$ cat src/rtl/pc_target_lut.sv
// rtl/pc_target_lut.sv - programmable branch/jump target lookup table with registered read
// 256 x D flop table indexed by an 8-bit tag; one-cycle read latency, write-first on tag collision.
module pc_target_lut #(
  parameter int D  = 12,
  parameter int TW = 8
) (
  input  logic          clk,
  input  logic          rst_n,
  input  logic          rd_en,
  input  logic [TW-1:0] tag,
  output logic [D-1:0]  target,
  output logic          target_valid,
  input  logic          wr_en,
  input  logic [TW-1:0] wr_tag,
  input  logic [D-1:0]  wr_data
);

  localparam int DEPTH = 2 ** TW;

  logic [D-1:0] r_mem [DEPTH];
  logic [D-1:0] r_target;
  logic         r_target_valid;

  logic         w_bypass;
  logic [D-1:0] w_rd_data;

  // wr_en gates the compare so an idle write port never perturbs reads
  assign w_bypass  = wr_en && (wr_tag == tag);
  assign w_rd_data = w_bypass ? wr_data : r_mem[tag];

  always_ff @(posedge clk) begin
    if (!rst_n) begin
      for (int i = 0; i < DEPTH; i++) begin
        r_mem[i] <= D'(i);
      end
      r_target       <= '0;
      r_target_valid <= 1'b0;
    end else begin
      if (wr_en) begin
        r_mem[wr_tag] <= wr_data;
      end
      r_target_valid <= rd_en;
      if (rd_en) begin
        r_target <= w_rd_data;
      end
    end
  end

  assign target       = r_target;
  assign target_valid = r_target_valid;

endmodule

$ cat config.mk
export PLATFORM = asap7
export DESIGN_NAME = pc_target_lut
export DESIGN_NICKNAME = d
export VERILOG_FILES = /design/src/rtl/pc_target_lut.sv
export SDC_FILE = /design/constraint.sdc
export NUM_CORES = 2
export LEC_CHECK = 0
export ABC_AREA = 1
export BUFFER_PORTS_ARGS = -buffer_cell BUFx2_ASAP7_75t_R
export CAP_MARGIN = 10
export CORE_MARGIN = 3
export CORE_UTILIZATION = 55
export CORNER = BC
export CTS_BUF_LIST = BUFx8_ASAP7_75t_R
export DETAILED_ROUTE_END_ITERATION = 6
export GPL_TIMING_DRIVEN = 0
export PLACE_DENSITY_LB_ADDON = 0.1
export SLEW_MARGIN = 20
export SYNTH_ARGS = -nofsm -noshare
export SYNTH_HDL_FRONTEND = slang
export SYNTH_SLANG_ARGS = --single-unit
$ cat constraint.sdc
# times in ps, capacitances in fF
create_clock -name clk -period 247 [get_ports clk]
set_clock_uncertainty 15 [all_clocks]
set_input_delay 24.7 -clock clk [delete_from_list [all_inputs] [get_ports clk]]
set_output_delay 24.7 -clock clk [all_outputs]
set_load 2 [all_outputs]
==> key figures <==
Cells and area
  • Layout Nets: between 15000 and 20000
  • Number of diodes: 0
  • Synth-to-Final Area Change: 6.55%
  • Share of layout cells above drive strength 1: 0.199
  • Fin cells: 17772
  • Final instance area: between 2000 and 2500 µm²

Die
  • Rows: roughly 230
  • Die width: just under 70 µm
  • Die Area: about 4700 µm²
  • Die H: a little under 70 µm
  • # IOs: 45
  • Core Region: approximately 3800 µm²
  • Starting density of the core: 0.555

Global route
  • Vias in the first global route: ~160k
  • GRT overflow: 0
  • First-pass GRT wire length: between 150000 and 200000 µm
  • Overall Global Routing Usage: 0.365
  • Largest net degree at the start of global routing: 20

Power
  • Cell Int Power: approximately 29 mW
  • Switching power: 12.9 mW
  • Sw Share: 0.307
  • Clock share of power: 0.386
  • Power share of the combinational group: 0.163
  • Flop pwr share: 0.451
  • Pwr dens: roughly 18000 nW/µm²
  • Peak VDD IR: between 7000 and 8000 µV
  • Leak: between 1000 and 1500 nW

Hold path
  • Min-delay worst type: in -> reg

Worst setup path
  • Worst-path fanout max: 10
  • Worst setup path startpoint: tag[0]
  • R2r startpoint: r_mem[236][3]
  • R2R Path End: target[3]
  • CP endpoint kind: register
  • Crit path launch type: input port
  • Critical path required time: 342 ps
  • Critical path type: in -> reg
  • R2R depth: 11
  • Crit path DAT: ~400 ps
  • Worst Setup EP: target[3]
  • Reg2reg setup slack: -22 ps

Yosys
  • Top cells by count, synth: DFFHQNx1 (3085), INVx1 (2261), AO32x1 (2040), BUFx2 (1548), NOR2x1 (1463)
  • Cell taking the most area after synthesis: DFFHQNx1
  • Yosys warning count: 1
  • Post-synth ARST share: 0
  • Distinct cells, synth: 40
  • Post-Syn Instances: 16186
  • Syn_nets: 16218
  • Synth top area share: 0.421
  • #FFs+latches synth: 3085
  • Syn Area/Cell: between 0.1 and 0.15 µm²
  • Commonest register cell after synthesis: DFFHQNx1
  • Largest cells by area after synthesis: DFFHQNx1 (42%), AO32x1 (11%), OAI21x1 (7.2%)
  • Seq/Total Area, Yosys: 0.421
  • Most common cell in the netlist: DFFHQNx1
  • Cell Area, Synth: around 2100 µm²

Run status
  • Violated checks: design-rule violations, negative setup slack
  • Status: finished, violations left

Route
  • 1st-iter DRT viols: 9900
  • Remaining routing DRC violations: 1
  • Final WL: 151000 µm
  • Avg Vias per Cell: between 10 and 15
  • Antenna Violating Nets Remaining: 0
  • Drt wl/cell: about 8.5 µm
  • Via count: between 200k and 250k
  • DR pass1 iterations: 7

Place
  • Routability cong.: just over 0.9
  • DP Wirelength: around 100000 µm
  • Buffers on Ports: 22
  • Placed cells: approximately 17000
  • Placed Area: 2160 µm²

Clock tree
  • Total CTS buffers: around 360
  • CTS tree: built
  • Clk buf depth: 4
  • Clock Latency Late Sink: around 120 ps
  • H-tree depth: 5
  • Clk slew on worst S/H paths: ~16 ps
  • # clock sinks: 3085
  • Root buffer cell: BUFx8

Job
  • Max-cap violations: 0

STA
  • Slew HR: 0.326
  • Max Slew Vio Count: 0
  • RSZ-0062 raised after global routing: yes
  • Setup ws final: -53.5 ps
  • Fmax: between 3000 and 4000 MHz
  • Post-route clock period utilization: 1.22
  • Final hold vios: 0
  • Final setup viols: between 1000 and 1500
  • Actual slew at the worst max-slew pin: roughly 220 ps
  • Crit path time final: between 300 and 400 ps
  • Setup_tns: -20215 ps
-- what timing repair did --
item | in CTS | in global routing
hold buffers | 217 | 2
pin swaps | 15 | 43
gates resized for setup | 225 | 291
setup endpoints to repair | 84 | 338
gates cloned | 0 | 1
setup buffers | 6 | 12
hold endpoints to repair | 2445 | 23
-- worst max-delay path: stages --
cell,delay (ps)
BUFx6f,13
BUFx6f,21
BUFx3,24
BUFx3,22
AO21x1,42
OAI21x1,11
NOR2x1,14
OAI21x1,14
OAI21x1,14
OAI21x1,21
NOR2x1,24
OAI21x1,16
NAND2x1,13
OAI21x1,26
AOI21x1,10
-- layout by cell type (no fill, tap or decap), types with 5 or more instances in the layout --
cell / instances
AOI22x1: 985
NOR2x1: 1452
NAND2x1: 330
OA22x2: 28
INVx2: 28
OR2x2: 28
NOR3x1: 13
DFFHQNx1: 3085
AOI211x1: 229
AND3x1: 115
BUFx4: 33
BUFx6f: 44
BUFx5: 21
NAND2x2: 5
BUFx8: 460
AOI21x1: 607
OAI22x1: 64
BUFx12f: 12
INVx3: 11
OAI21x1: 1311
OA21x2: 370
XNOR2x2: 7
INVx1: 2394
NOR2x2: 18
AO21x1: 1020
AOI221x1: 6
NAND3x1: 10
BUFx4f: 61
AND2x2: 244
AND2x4: 40
AO32x1: 2040
BUFx3: 356
INVx4: 7
BUFx2: 1598
AO221x1: 16
-- sequential cells by signal (all words and copies together) (netlist names) --
register,count
target_valid,1
r_mem,3072
target,12
-- area by class of cell --
class                           count  area (µm²)
Fill cell                       20905        1570
Multi-Input combinational cell   8961         997
Sequential cell                  3085         900
Buffer                           1870         152
Inverter                         2267        99.3
Clock buffer                      460        80.5
Tap cell                          689        20.1
Timing Repair Buffer              259        19.3
Clock inverter                    181        10.3
-- power by group through the flow --
stage / registers [mW] / logic (mW) / clock network, mW
after floorplan: 19.5 / 3.48 / 0
after global placement: 19.5 / 6.04 / 0
after detailed placement: 19.5 / 6.04 / 0
after CTS: 18.9 / 6.15 / 15.6
after global routing: 18.9 / 6.38 / 16.3
final: 18.9 / 6.85 / 16.2
-- logic make-up after synthesis --
kind of cell              after synthesis  synth area share
DFF                                  3085             0.421
AOI/OAI and AO/OA                    6680             0.370
xor gates and xnor gates                7          0.000525
and+or+nand+nor                      2274            0.0955
buffers and inverters                4140             0.113
-- layer usage --
metal  global-route usage  share of wire  up-vias  routed length (µm)
M3                  0.536           0.34    35865               50500
M5                  0.308           0.15     4459               22400
M4                  0.381           0.25    12703               37500
M6                  0.120          0.059     1122                8850
M1                      -              -    58210                   -
M7                 0.0474          0.019        -                2800
M2                  0.535           0.19   111002               28600
-- stage by stage --
step                hold WS (ps)  total power, mW  utilization  worst slack (ps)
floorplan                   17.8             23.0            -              2.33
global placement            18.6             25.5        0.561              -191
detailed placement          18.9             25.5        0.561              -190
CTS                        0.576             40.7        0.590             -12.0
global route                3.65             41.5        0.592             -19.2
finish                      6.94             41.9        0.592             -53.5
-- worst min path at each step --
stage / start / end / slack, ps / cells after the start
after global placement: r_mem[11][6] / r_mem[11][6] / 19 / 1
after floorplan: r_mem[11][4] / r_mem[11][4] / 18 / 1
after global routing: wr_tag[2] / r_mem[200][7] / 4 / 6
after CTS: tag[7] / target[7] / 0.6 / 8
final: wr_tag[1] / r_mem[4][2] / 7 / 7
after detailed placement: r_mem[241][2] / r_mem[241][2] / 19 / 1
Power figures use the tool's default switching activity.
